[config.mk]
export PLATFORM = ihp-sg13g2
export DESIGN_NAME = out_port_rx
export DESIGN_NICKNAME = d
export VERILOG_FILES = /design/src/rtl/out_port_pkg.sv /design/src/rtl/out_port_rx_mem.sv /design/src/rtl/out_port_rx.sv
export SDC_FILE = /design/constraint.sdc
export NUM_CORES = 1
export LEC_CHECK = 0
export ABC_AREA = 1
export BUFFER_PORTS_ARGS = -buffer_cell sg13g2_buf_2
export CAP_MARGIN = 10
export CORE_MARGIN = 20
export CORE_UTILIZATION = 60
export CTS_CLUSTER_SIZE = 4
export DETAILED_ROUTE_END_ITERATION = 12
export GPL_TIMING_DRIVEN = 0
export PLACE_DENSITY_LB_ADDON = 0.15
export SLEW_MARGIN = 20
export SYNTH_ARGS = -nofsm -noshare
export SYNTH_HDL_FRONTEND = slang
export SYNTH_SLANG_ARGS = --single-unit
[constraint.sdc]
create_clock -name CLK -period 2 [get_ports CLK]
set_clock_uncertainty 0.1 [all_clocks]
set_input_delay 0.6 -clock CLK [delete_from_list [all_inputs] [get_ports CLK]]
set_output_delay 0.6 -clock CLK [all_outputs]
set_load 0.02 [all_outputs]
[src/rtl/out_port_pkg.sv]
// Shared defaults for the CPU output-port receiver.
package out_port_pkg;

    localparam int unsigned DATA_W_DEF = 8;
    localparam int unsigned DEPTH_DEF  = 8;
    localparam int unsigned DROP_CNT_W = 8;

    typedef logic [DROP_CNT_W-1:0] drop_cnt_t;

    function automatic drop_cnt_t sat_inc(input drop_cnt_t v);
        return (v == '1) ? v : v + drop_cnt_t'(1);
    endfunction

endpackage

[src/rtl/out_port_rx_mem.sv]
// DEPTH x DATA_W register array: one synchronous write port, one asynchronous read port.
module out_port_rx_mem #(
    parameter int unsigned DEPTH  = 8,
    parameter int unsigned DATA_W = 8,
    parameter int unsigned AW     = $clog2(DEPTH)
) (
    input  logic              clk,
    input  logic              we,
    input  logic [AW-1:0]     waddr,
    input  logic [DATA_W-1:0] wdata,
    input  logic [AW-1:0]     raddr,
    output logic [DATA_W-1:0] rdata
);

    logic [DATA_W-1:0] mem_q [DEPTH];

    always_ff @(posedge clk) begin
        if (we) begin
            mem_q[waddr] <= wdata;
        end
    end

    assign rdata = mem_q[raddr];

endmodule

[src/rtl/out_port_rx.sv]
// CPU output-port receiver: captures OUT_DATA into a FWFT FIFO, drops and flags words when full.
// Optional OUT_PORT_RX_DROP_CNT_EN adds an 8-bit saturating drop counter and the drop_cnt port.
module out_port_rx
    import out_port_pkg::*;
#(
    parameter int unsigned DEPTH  = DEPTH_DEF,
    parameter int unsigned DATA_W = DATA_W_DEF
) (
    input  logic                       CLK,
    input  logic                       RESET,
    input  logic                       OUT_EN,
    input  logic [DATA_W-1:0]          OUT_DATA,
    output logic                       rx_valid,
    output logic [DATA_W-1:0]          rx_data,
    input  logic                       rx_ready,
    output logic                       full,
    output logic [$clog2(DEPTH+1)-1:0] count,
    output logic                       overflow,
`ifdef OUT_PORT_RX_DROP_CNT_EN
    input  logic                       ovf_clr,
    output logic [DROP_CNT_W-1:0]      drop_cnt
`else
    input  logic                       ovf_clr
`endif
);

    localparam int unsigned AW = $clog2(DEPTH);
    localparam int unsigned CW = $clog2(DEPTH+1);

    logic [AW-1:0] wptr_q, wptr_d;
    logic [AW-1:0] rptr_q, rptr_d;
    logic [CW-1:0] count_q, count_d;
    logic          overflow_q, overflow_d;
    logic          push, pop, drop;

    assign rx_valid = (count_q != '0);
    assign full     = (count_q == CW'(DEPTH));
    assign count    = count_q;
    assign overflow = overflow_q;

    always_comb begin
        pop  = rx_valid & rx_ready;
        // A pop frees the head slot this cycle, so a full FIFO still accepts the word.
        push = OUT_EN & (~full | pop);
        drop = OUT_EN & full & ~pop;

        wptr_d     = push ? wptr_q + AW'(1) : wptr_q;
        rptr_d     = pop  ? rptr_q + AW'(1) : rptr_q;
        count_d    = count_q;
        overflow_d = overflow_q;

        case ({push, pop})
            2'b10:   count_d = count_q + CW'(1);
            2'b01:   count_d = count_q - CW'(1);
            default: count_d = count_q;
        endcase

        if (drop) begin
            overflow_d = 1'b1;
        end else if (ovf_clr) begin
            overflow_d = 1'b0;
        end
    end

    always_ff @(posedge CLK) begin
        if (RESET) begin
            wptr_q     <= '0;
            rptr_q     <= '0;
            count_q    <= '0;
            overflow_q <= 1'b0;
        end else begin
            wptr_q     <= wptr_d;
            rptr_q     <= rptr_d;
            count_q    <= count_d;
            overflow_q <= overflow_d;
        end
    end

`ifdef OUT_PORT_RX_DROP_CNT_EN
    drop_cnt_t drop_cnt_q, drop_cnt_d;

    always_comb begin
        drop_cnt_d = drop_cnt_q;
        if (drop) begin
            drop_cnt_d = ovf_clr ? drop_cnt_t'(1) : sat_inc(drop_cnt_q);
        end else if (ovf_clr) begin
            drop_cnt_d = '0;
        end
    end

    always_ff @(posedge CLK) begin
        if (RESET) begin
            drop_cnt_q <= '0;
        end else begin
            drop_cnt_q <= drop_cnt_d;
        end
    end

    assign drop_cnt = drop_cnt_q;
`endif

    out_port_rx_mem #(
        .DEPTH  (DEPTH),
        .DATA_W (DATA_W),
        .AW     (AW)
    ) u_mem (
        .clk   (CLK),
        .we    (push),
        .waddr (wptr_q),
        .wdata (OUT_DATA),
        .raddr (rptr_q),
        .rdata (rx_data)
    );

endmodule

# Yosys cells after proc, flatten, opt, wreduce, memory -nomap -nowiden

Memory sizes are Yosys's and may differ from the RTL's. A register that Yosys moved wholly into a read port is not among the register bits.
Cells that the tools add are included.

Register bits: 11
Latch bits: 0
Bits in writable memories: 64
ROM bits: 0
Input port bits: 13
Output and inout bits: 15
Word-level logic and storage cells: 29
Memories kept: 1

Add/subtract/negate cells: 4
Multiply operators: 0
Div/mod/pow operators: 0
Magnitude comparators: 0
Eq/ne operators: 3
Shift operators: 0
Muxes and demuxes: 7
Bitwise logic cells: 7
Reductions and logical operators: 3

Memory list:

| name        | depth | bits a word | read ports | clocked after Yosys merged registers in | write ports | line                  | text |
|---|---|---|---|---|---|---|---|
| u_mem.mem_q | 8     | 8           | 1          | 1                                       | 1           | out_port_rx_mem.sv:15 | `logic [DATA_W-1:0] mem_q [DEPTH];` |

Operators by type and width:

| cell                                                               | number |
|---|---|
| 4-bit one-hot mux with 2 select lines                              | 1 |
| 3-bit by 1-bit adder with 3-bit output, second input constant      | 2 |
| 3-bit 2-to-1 mux                                                   | 2 |
| 4-bit by 1-bit adder with 4-bit output, second input constant      | 1 |
| 1-bit AND                                                          | 4 |
| 4-bit == test, second input constant                               | 1 |
| 1-bit 2-to-1 mux                                                   | 4 |
| 2-bit nonzero test                                                 | 2 |
| 4-bit nonzero test                                                 | 1 |
| 4-bit by 1-bit subtractor with 4-bit output, second input constant | 1 |
| 2-bit by 1-bit == test with 1-bit output, second input constant    | 1 |
| 2-bit == test, second input constant                               | 1 |
| 1-bit inverter                                                     | 2 |
| 1-bit OR                                                           | 1 |

# Logic depth before layout (Yosys ltp)

Gate-level depths: netlist of the first run.

Depth after elaboration: 6
Depth in mapped cells: 10
Gate-level depth less buffers: 10

# Cells and area by module

A second synthesis of the first run with hierarchy kept.

Cells, all modules: 500
Area, all modules: 7128.7 sq um

By module, submodules not included:

| module          | instances | cells an instance | area an instance (sq um) | seq. area each (sq um) |
|---|---|---|---|---|
| out_port_rx_mem | 1         | 423               | 6054.7                   | 3135.3 |
| out_port_rx     | 1         | 77                | 1074.1                   | 538.9 |

# Worst setup path after synthesis of the first run

No wires, ideal clock.

Kind: input to register
Start: input port rx_ready
End: memory u_mem.mem_q[7][0]
Setup time: 127 ps
Arrival time: 1290 ps
Data required time: 1773 ps
Setup slack: 483 ps
Stages: 7
Buffers on the path: 1
Path through: nand3b_1 and2_2 inv_4 nor3_2 nand2_2 buf_8 o21ai_1

Word-level cells in the longest chain between the ends: 5

Ends and longest elaborated chain:

| what                                   | line                  | text |
|---|---|---|
| start, declared                        | out_port_rx.sv:15     | `input logic rx_ready,` |
| 1-bit AND                              | out_port_rx.sv:42     | `pop = rx_valid & rx_ready;` |
| 1-bit OR                               | out_port_rx.sv:44     | `push = OUT_EN & (~full \| pop);` |
| 1-bit AND                              | out_port_rx.sv:44     |  |
| 1-bit 2-to-1 mux                       | out_port_rx_mem.sv:18 | `if (we) begin` |
| 1-bit 2-to-1 mux (not written as such) | out_port_rx_mem.sv:19 | `mem_q[waddr] <= wdata;` |
| end, declared                          | out_port_rx_mem.sv:15 |  |

Every way passes these cells.

==> run_results.csv, run 1 <==
group,metric,value,unit
global_route,antenna_found_initial,0,
timing,period_minus_slack,1.96,ns
cts,ctsHoldBuffers,0,
floorplanning,tap_cells,0,
worst_setup_path,cp-start-kind,"flip-flop",
worst_setup_path,worstPathArrival,1.26,ns
final_layout,final_cell_mix,"tiehi, dfrbpq_1, o21ai_1",
synth,postSynthAreaPerCell,15.9,um2
final_layout,drive_gt1_share,14.9,%
run_status,run_status,"finished with violations",
final_layout,synthToLayoutAreaGrowth,22.8,%
global_route,grt_pass1_vias,3255,
drt,drt_wl_total,13.6,mm
hold_path,min_path_type,"flip-flop to flip-flop",
timing,fin_ws,0.0373,ns
global_route,grt_pass1_wl,21.3,mm
hold_path,hold_start,"rptr_q[2]",
worst_setup_path,r2r_start,"count[0]",
timing,hold_violations,0,
final_layout,fill_cells,457,
cts,cts_buffer_depth,2,
timing,maxSlewHeadroom,86.7,%
final_layout,multiInputGateArea,2470,um2
global_route,grt_max_degree,17,
drt,drtAntennaViolNets,0,
global_route,grt_usage,8.87,%
timing,setup_viol,0,
global_route,grt_overflow,0,
cts,clkTransAtPathRegs,0.03,ns
placed_design,pre_cts_slack,0.0151,ns
synth,synthSimpleGateAreaFrac,16.0,%
drt,vias,3358,
drt,vias_per_cell,5.82,
final_layout,final_common_cell,"tiehi",
synth,yosysSeqAreaShare,55.6,%
timing,fmax,509,MHz
floorplanning,io_pins,28,
placed_design,dpl.hpwl,10.5,mm
worst_setup_path,crit_fanout,8,
final_layout,antennaDiodeCount,0,
synth,synth_xor_area_share,0.633,%
timing,slew_viol_final,0,
cts,cts-htree-levels,4,
floorplanning,dieArea,21600,um2
drt,route.detailed.drc,0,
final_layout,final-seq-area,3820,um2
synth,yosys_warnings,1,
worst_setup_path,path_class,"flip-flop to output pin",
cts,cts_tree,"built",
synth,synth_comb_area_leader,"compound AO/OA/AOI/OAI gates",
floorplanning,placementRows,27,
timing,drv_fanout,1,
floorplanning,initial_core_util,63.2,%
synth,yosys_most_used_dff,"dfrbpq_1",
synth,netlist-cell-type-count,24,
timing,rsz0062_at_grt,"yes",
worst_setup_path,crit_path_end_kind,"output pin",
timing,fin_crit_sh,98.1,%
power,powerDensity,517,nW/um2
cts,clk_latency,0.33,ns
final_layout,postLayoutCoreUtil,77.6,%
drt,wl_per_cell,23.5,um
synth,synth_compound_area_share,19.2,%
power,total_power,4.37,mW
final_layout,final_cell_count_no_fill,577,
worst_setup_path,required,1.30,ns
synth,synth_mux_area_share,0,%
final_layout,nets,590,
flow_run,maxCapViolCount,0,
cts,cts_sinks,78,
placed_design,dpl.cell_count,555,
timing,tightest_slew,0.332,ns
drt,drt-initial-drc-count,329,
synth,syn_inst,433,
floorplanning,die_x,147,um
power,vdd_drop_max,6.25,mV
placed_design,io_buffers,27,
synth,syn_area,6880,um2
synth,ys_seq_elements,78,
floorplanning,core_area,10900,um2
placed_design,gp_congestion,0.473,
floorplanning,fp.dieH,147,um
cts,cts_root_buffer,"buf_4",
drt,first_pass_iters,4,
power,p_leak,212,nW
cts,cts_inserted_buffers,17,
run_status,violations,"max-fanout violations",
sequential cells by signal, indices dropped and copies added (netlist names), named ones only:
register and flops:
count 4, overflow 1, u_mem.mem_q 64, rptr_q 3, wptr_q 3
synth_stat cells (3+ instances only):
master,count,area share [%]
nor3_1,4,0.53
a22oi_1,16,2.5
nor2_1,31,3.3
xnor2_1,3,0.63
buf_8,7,2.4
buf_1,12,1.3
nor3_2,8,1.9
o21ai_1,70,9.2
nand3_1,3,0.40
nand2_2,6,0.95
dfrbpq_1,78,56
inv_1,54,4.3
nand2_1,67,7.1
nand2b_1,8,1.1
nor2b_1,3,0.40
a21oi_1,55,7.3
final cells by class:
cell class / count / area share [%]
timing repair buffer: 49 / 6.27
inverter: 55 / 3.61
multi-input combinational: 278 / 29.3
buffer: 20 / 4.06
tie: 78 / 6.70
clock buffer: 17 / 4.64
sequential: 78 / 45.3
clock inverter: 2 / 0.129
where the power goes:
group	total, mW	internal (mW)	switching, mW
Combinational	0.768	0.307	0.461
Clock	0.996	0.605	0.391
Sequential	2.60	2.50	0.104
timing repair:
action                                  4_1_cts  5_1_grt
endpoints found under the setup margin        8        8
gates resized for setup                      25       11
setup buffers                                 3        2
pin swaps                                     3        7
kinds of logic after synthesis:
family | Yosys count
flip-flops | 78
AND/OR/NAND/NOR | 133
buffers and inverters | 76
XOR/XNOR | 3
AO/OA/AOI/OAI | 142
other | 1
path summary, 6_finish.rpt:
kind	to	slack, ns	depth (start not counted)
worst max-delay path	rx_data[3]	0.04	8
worst min-delay path	flip-flop	0.19	1
worst max register to register	u_mem.mem_q[0][6]	0.31	9
worst min register to register	flip-flop	0.19	1
per-stage QoR:
step	TNS, ns	hold WS (ns)	area (um2)
6_report	0	0.188	8440
2_1_floorplan	0	0.157	7440
3_5_place_dp	0	0.181	7810
3_3_place_gp	0	0.170	7680
5_1_grt	-0.167	0.209	8440
4_1_cts	-0.0239	0.192	8440
worst max-delay path, cell delays in order (launching register included):
cell and delay (ns):
dfrbpq_2 0.20, buf_8 0.09, buf_16 0.08, buf_16 0.07, buf_1 0.07, a21oi_2 0.08
a22oi_1 0.09, a22oi_1 0.12, buf_2 0.13
layer usage:
| metal | vias to the layer above | global-route usage (%) | share of wire (%) | routed length, um |
|---|---|---|---|---|
| Metal2 | 1474 | 24.1 | 54 | 7260 |
| Metal1 | 1701 | - | - | - |
| Metal4 | 0 | 0.321 | 7.2 | 970 |
| Metal3 | 183 | 12.5 | 39 | 5330 |
| Metal5 | - | 0 | 0 | 0 |
No activity file was read; power rests on OpenSTA's default activity.
==> run 2: changes to the inputs <==
--- a/config.mk
+++ b/config.mk
@@ -14,6 +14,7 @@
 export DETAILED_ROUTE_END_ITERATION = 12
 export GPL_TIMING_DRIVEN = 0
 export PLACE_DENSITY_LB_ADDON = 0.15
+export SETUP_SLACK_MARGIN = 0.15
 export SLEW_MARGIN = 20
 export SYNTH_ARGS = -nofsm -noshare
 export SYNTH_HDL_FRONTEND = slang
==> run_results.csv, run 2 (synthesized netlist as in run 1, its figures left out) <==
group,metric,value,unit
run_status,run_status,"finished with violations",
run_status,violations,"max-fanout violations, negative setup slack",
timing,maxSlewHeadroom,86.8,%
power,vdd_drop_max,6.22,mV
drt,drtAntennaViolNets,0,
timing,period_minus_slack,2.01,ns
timing,fmax,498,MHz
worst_setup_path,path_class,"flip-flop to output pin",
final_layout,multiInputGateArea,2470,um2
final_layout,synthToLayoutAreaGrowth,23.1,%
power,p_leak,213,nW
drt,vias_per_cell,5.83,
floorplanning,dieArea,21600,um2
placed_design,dpl.hpwl,10.5,mm
timing,fin_crit_sh,100,%
power,total_power,4.36,mW
floorplanning,core_area,10900,um2
cts,clk_latency,0.34,ns
worst_setup_path,crit_path_end_kind,"output pin",
final_layout,final_common_cell,"tiehi",
cts,cts_root_buffer,"buf_4",
global_route,grt_usage,8.92,%
flow_run,maxCapViolCount,0,
placed_design,gp_congestion,0.473,
timing,drv_fanout,1,
drt,wl_per_cell,23.5,um
worst_setup_path,crit_fanout,8,
floorplanning,die_x,147,um
floorplanning,tap_cells,0,
power,powerDensity,515,nW/um2
global_route,grt_pass1_vias,3248,
drt,drt-initial-drc-count,301,
cts,cts_sinks,78,
worst_setup_path,worstPathArrival,1.31,ns
hold_path,min_path_type,"flip-flop to flip-flop",
timing,slew_viol_final,0,
timing,tightest_slew,0.331,ns
floorplanning,initial_core_util,63.2,%
worst_setup_path,required,1.30,ns
drt,first_pass_iters,4,
cts,cts_tree,"built",
final_layout,drive_gt1_share,14.9,%
final_layout,fill_cells,450,
final_layout,final_cell_mix,"tiehi, dfrbpq_1, o21ai_1",
cts,cts-htree-levels,4,
final_layout,nets,590,
floorplanning,placementRows,27,
drt,vias,3364,
placed_design,io_buffers,27,
timing,rsz0062_at_grt,"yes",
global_route,grt_max_degree,17,
cts,ctsHoldBuffers,0,
cts,cts_buffer_depth,2,
final_layout,largest_reg_flops,64,
timing,holdWs,0.188,ns
drt,drt_wl_total,13.6,mm
final_layout,final-seq-area,3820,um2
global_route,antenna_found_initial,0,
final_layout,antennaDiodeCount,0,
worst_setup_path,cp-start-kind,"flip-flop",
timing,setup_viol,2,
timing,fin_ws,-0.00914,ns
drt,route.detailed.drc,0,
floorplanning,fp.dieH,147,um
floorplanning,io_pins,28,
global_route,grt_pass1_wl,21.4,mm
cts,clkTransAtPathRegs,0.03,ns
timing,hold_violations,0,
cts,cts_inserted_buffers,17,
placed_design,pre_cts_slack,0.0151,ns
final_layout,regMostFlops,"u_mem.mem_q",
global_route,grt_overflow,0,
==> run 2: critical path, cell delays in order (launching register included) <==
cell and delay (ns):
dfrbpq_2 0.20, buf_8 0.08, buf_16 0.08, buf_8 0.08, buf_16 0.08, o21ai_1 0.13
a22oi_1 0.08, a22oi_1 0.12, buf_2 0.13
==> run 2: final cells by class <==
class                      count  share of cell area [%]
clock buffer                  17                    4.63
clock inverter                 2                   0.129
timing repair buffer          48                    6.49
buffer                        21                    4.14
sequential                    78                    45.2
tie                           78                    6.69
inverter                      55                    3.60
multi-input combinational    278                    29.2
==> run 2: through the flow <==
stage          instances  setup TNS [ns]  instance area [um2]  utilization [%]
3_5_place_dp         555               0                 7810             71.8
2_1_floorplan        510               0                 7440                -
3_3_place_gp         537               0                 7680             70.6
6_report             577        -0.00959                 8470             77.8
5_1_grt              577          -0.542                 8470             77.8
4_1_cts              577         -0.0175                 8460             77.8
==> run 2: per-layer routing <==
layer / GRT usage [%] / up-vias / wire [um]
Metal1: - / 1699 / -
Metal2: 24.5 / 1449 / 6980
Metal4: 0.235 / 4 / 1290
Metal3: 12.5 / 212 / 5300
Metal5: 0 / - / 14
==> run 2: power breakdown <==
part / switching (mW) / internal [mW] / total (mW)
sequential: 0.101 / 2.50 / 2.60
clock: 0.391 / 0.605 / 0.996
combinational: 0.459 / 0.308 / 0.766
==> run 2: worst paths after layout <==
| path | from | to | slack, ns | cells past startpoint |
|---|---|---|---|---|
| worst max-delay path | flip-flop | rx_data[4] | -0.009 | 8 |
| worst min-delay path | rptr_q[2] | flip-flop | 0.19 | 1 |
| worst min register to register | rptr_q[2] | flip-flop | 0.19 | 1 |
| worst max register to register | count[0] | u_mem.mem_q[0][6] | 0.33 | 9 |
==> run 2: repair_timing <==
action	4_1_cts	5_1_grt
endpoints found under the hold margin	0	0
endpoints found under the setup margin	8	8
pin swaps	10	2
setup buffers	3	0
gates resized for setup	32	1
==> run 3: changes to the inputs <==
--- a/config.mk
+++ b/config.mk
@@ -8,6 +8,7 @@
 export ABC_AREA = 1
 export BUFFER_PORTS_ARGS = -buffer_cell sg13g2_buf_2
 export CAP_MARGIN = 10
+export CORE_ASPECT_RATIO = 1.5
 export CORE_MARGIN = 20
 export CORE_UTILIZATION = 60
 export CTS_CLUSTER_SIZE = 4
==> run_results.csv, run 3 (synthesized netlist as in run 1, its figures left out) <==
group,metric,value,unit
power,vdd_drop_max,3.85,mV
drt,wl_per_cell,23.2,um
worst_setup_path,r2r_start,"count[0]",
cts,cts_buffer_depth,2,
worst_setup_path,reg2reg_to,"u_mem.mem_q[5][2]",
power,p_clk_share,22.9,%
floorplanning,tap_cells,0,
final_layout,drive_gt1_share,15.4,%
cts,cts_sinks,78,
timing,period_minus_slack,1.99,ns
hold_path,min_path_type,"flip-flop to flip-flop",
final_layout,final-seq-area,3820,um2
placed_design,dpl.cell_count,555,
drt,first_pass_iters,4,
cts,cts_inserted_buffers,17,
worst_setup_path,worstSetupEndpoint,"rx_data[7]",
power,p_leak,207,nW
cts,clk_latency,0.33,ns
global_route,grt_overflow,0,
cts,cts_tree,"built",
run_status,violations,"max-fanout violations",
placed_design,gp_congestion,0.480,
drt,wl_metal3,4.89,mm
final_layout,fill_cells,438,
final_layout,antennaDiodeCount,0,
drt,drtAntennaViolNets,0,
drt,metal2_length,6.91,mm
timing,rsz0062_at_grt,"yes",
placed_design,io_buffers,27,
worst_setup_path,crit_cells,8,
global_route,grt_max_degree,17,
worst_setup_path,required,1.30,ns
cts,ctsHoldBuffers,0,
timing,slew_viol_final,0,
worst_setup_path,cpMostUsedCell,"buf_16",
power,powerDensity,510,nW/um2
power,p_comb_share,17.5,%
power,p_int,3.41,mW
floorplanning,placementRows,33,
global_route,grt_usage,8.78,%
drt,drt-initial-drc-count,214,
worst_setup_path,cp-start-kind,"flip-flop",
final_layout,multiInputGateArea,2490,um2
power,p_switching,947,uW
floorplanning,fp.dieH,171,um
final_layout,nets,592,
floorplanning,initial_core_util,63.5,%
final_layout,largest_reg_flops,64,
worst_setup_path,r2r_slack,0.33,ns
final_layout,final_cell_count_no_fill,579,
drt,vias,3315,
global_route,grt_pass1_vias,3254,
cts,cts-htree-levels,4,
cts,clkTransAtPathRegs,0.03,ns
worst_setup_path,critPathTopFamily,"buffers and inverters",
floorplanning,io_pins,28,
flow_run,maxCapViolCount,0,
worst_setup_path,critPathBufInv,5,
worst_setup_path,slowest_stage,"dfrbpq_2",
worst_setup_path,reg2regPathDepth,9,
timing,maxSlewHeadroom,86.7,%
worst_setup_path,worstPathArrival,1.29,ns
placed_design,pre_cts_slack,-0.0136,ns
placed_design,dpl.hpwl,10.3,mm
worst_setup_path,path_class,"flip-flop to output pin",
power,swShare,21.7,%
timing,tightest_slew,0.335,ns
floorplanning,die_x,127,um
timing,drv_fanout,1,
timing,fmax,501,MHz
drt,wl_metal4,1.64,mm
cts,cts_root_buffer,"buf_4",
worst_setup_path,crit_path_end_kind,"output pin",
final_layout,final_common_cell,"tiehi",
run_status,run_status,"finished with violations",
power,seqPwrFrac,59.6,%
timing,setup_viol,0,
global_route,grt_pass1_wl,21.0,mm
drt,drt_wl_total,13.4,mm
timing,fin_ws,0.00539,ns
final_layout,regMostFlops,"u_mem.mem_q",
final_layout,synthToLayoutAreaGrowth,24.2,%
worst_setup_path,crit_fanout,7,
worst_setup_path,cp_slowest_stage_delay,0.20,ns
final_layout,final_cell_mix,"tiehi, dfrbpq_1, o21ai_1",
timing,fin_crit_sh,99.7,%
floorplanning,dieArea,21800,um2
worst_setup_path,path_cells,"buf_8 > buf_16 > buf_16 > buf_16 > o21ai_1 > a22oi_1 > a22oi_1 > buf_2",
floorplanning,core_area,10800,um2
timing,hold_violations,0,
drt,vias_per_cell,5.73,
global_route,antenna_found_initial,0,
drt,route.detailed.drc,0,
-- run 3: cell type report --
cell class | instances | share of cell area, %
Inverter | 55 | 3.57
Clock buffer | 17 | 4.59
Tie cell | 78 | 6.63
Sequential cell | 78 | 44.7
Multi-Input combinational cell | 278 | 29.1
Clock inverter | 2 | 0.127
Timing Repair Buffer | 50 | 7.18
Buffer | 21 | 4.08
-- run 3: repair_timing --
action,in CTS,in global routing
setup endpoints to repair,8,8
pin swaps,11,4
setup buffers,4,1
gates resized for setup,32,6
hold endpoints to repair,0,0
-- run 3: how the worst min path moves through the flow --
| stage | from | endpoint | cells past startpoint |
|---|---|---|---|
| 2_1_floorplan | rptr_q[2] | flip-flop | 1 |
| 3_3_place_gp | rptr_q[2] | rptr_q[2] | 1 |
| 3_5_place_dp | u_mem.mem_q[7][0] | u_mem.mem_q[7][0] | 2 |
| 4_1_cts | rptr_q[2] | rptr_q[2] | 1 |
| 5_1_grt | rptr_q[2] | rptr_q[2] | 1 |
| 6_report | rptr_q[2] | rptr_q[2] | 1 |
-- run 3: through the flow --
step / hold WS, ns / instance area, um2 / utilization (%) / setup TNS, ns / total power, mW
floorplan: 0.157 / 7440 / - / 0 / 3.10
global placement: 0.171 / 7680 / 70.9 / 0 / 3.30
detailed placement: 0.184 / 7810 / 72.1 / -0.0198 / 3.34
CTS: 0.194 / 8480 / 78.2 / -0.00500 / 4.35
global route: 0.210 / 8540 / 78.8 / -0.634 / 4.54
finish: 0.189 / 8540 / 78.8 / 0 / 4.36
-- run 3: power by group through the flow --
stage	sequential [mW]	clock (mW)	combinational (mW)
after floorplan	2.59	0	0.501
after global placement	2.60	0	0.696
after detailed placement	2.61	0	0.727
after CTS	2.59	1.01	0.747
after global routing	2.62	1.07	0.850
final	2.60	1.00	0.762
-- run 3: metal layers --
metal   vias up  track usage, %  part of all wire [%]
Metal5        -               0                 0.074
Metal4        2           0.845                    12
Metal3      165            11.7                    36
Metal2     1447            24.2                    51
Metal1     1701               -                     -
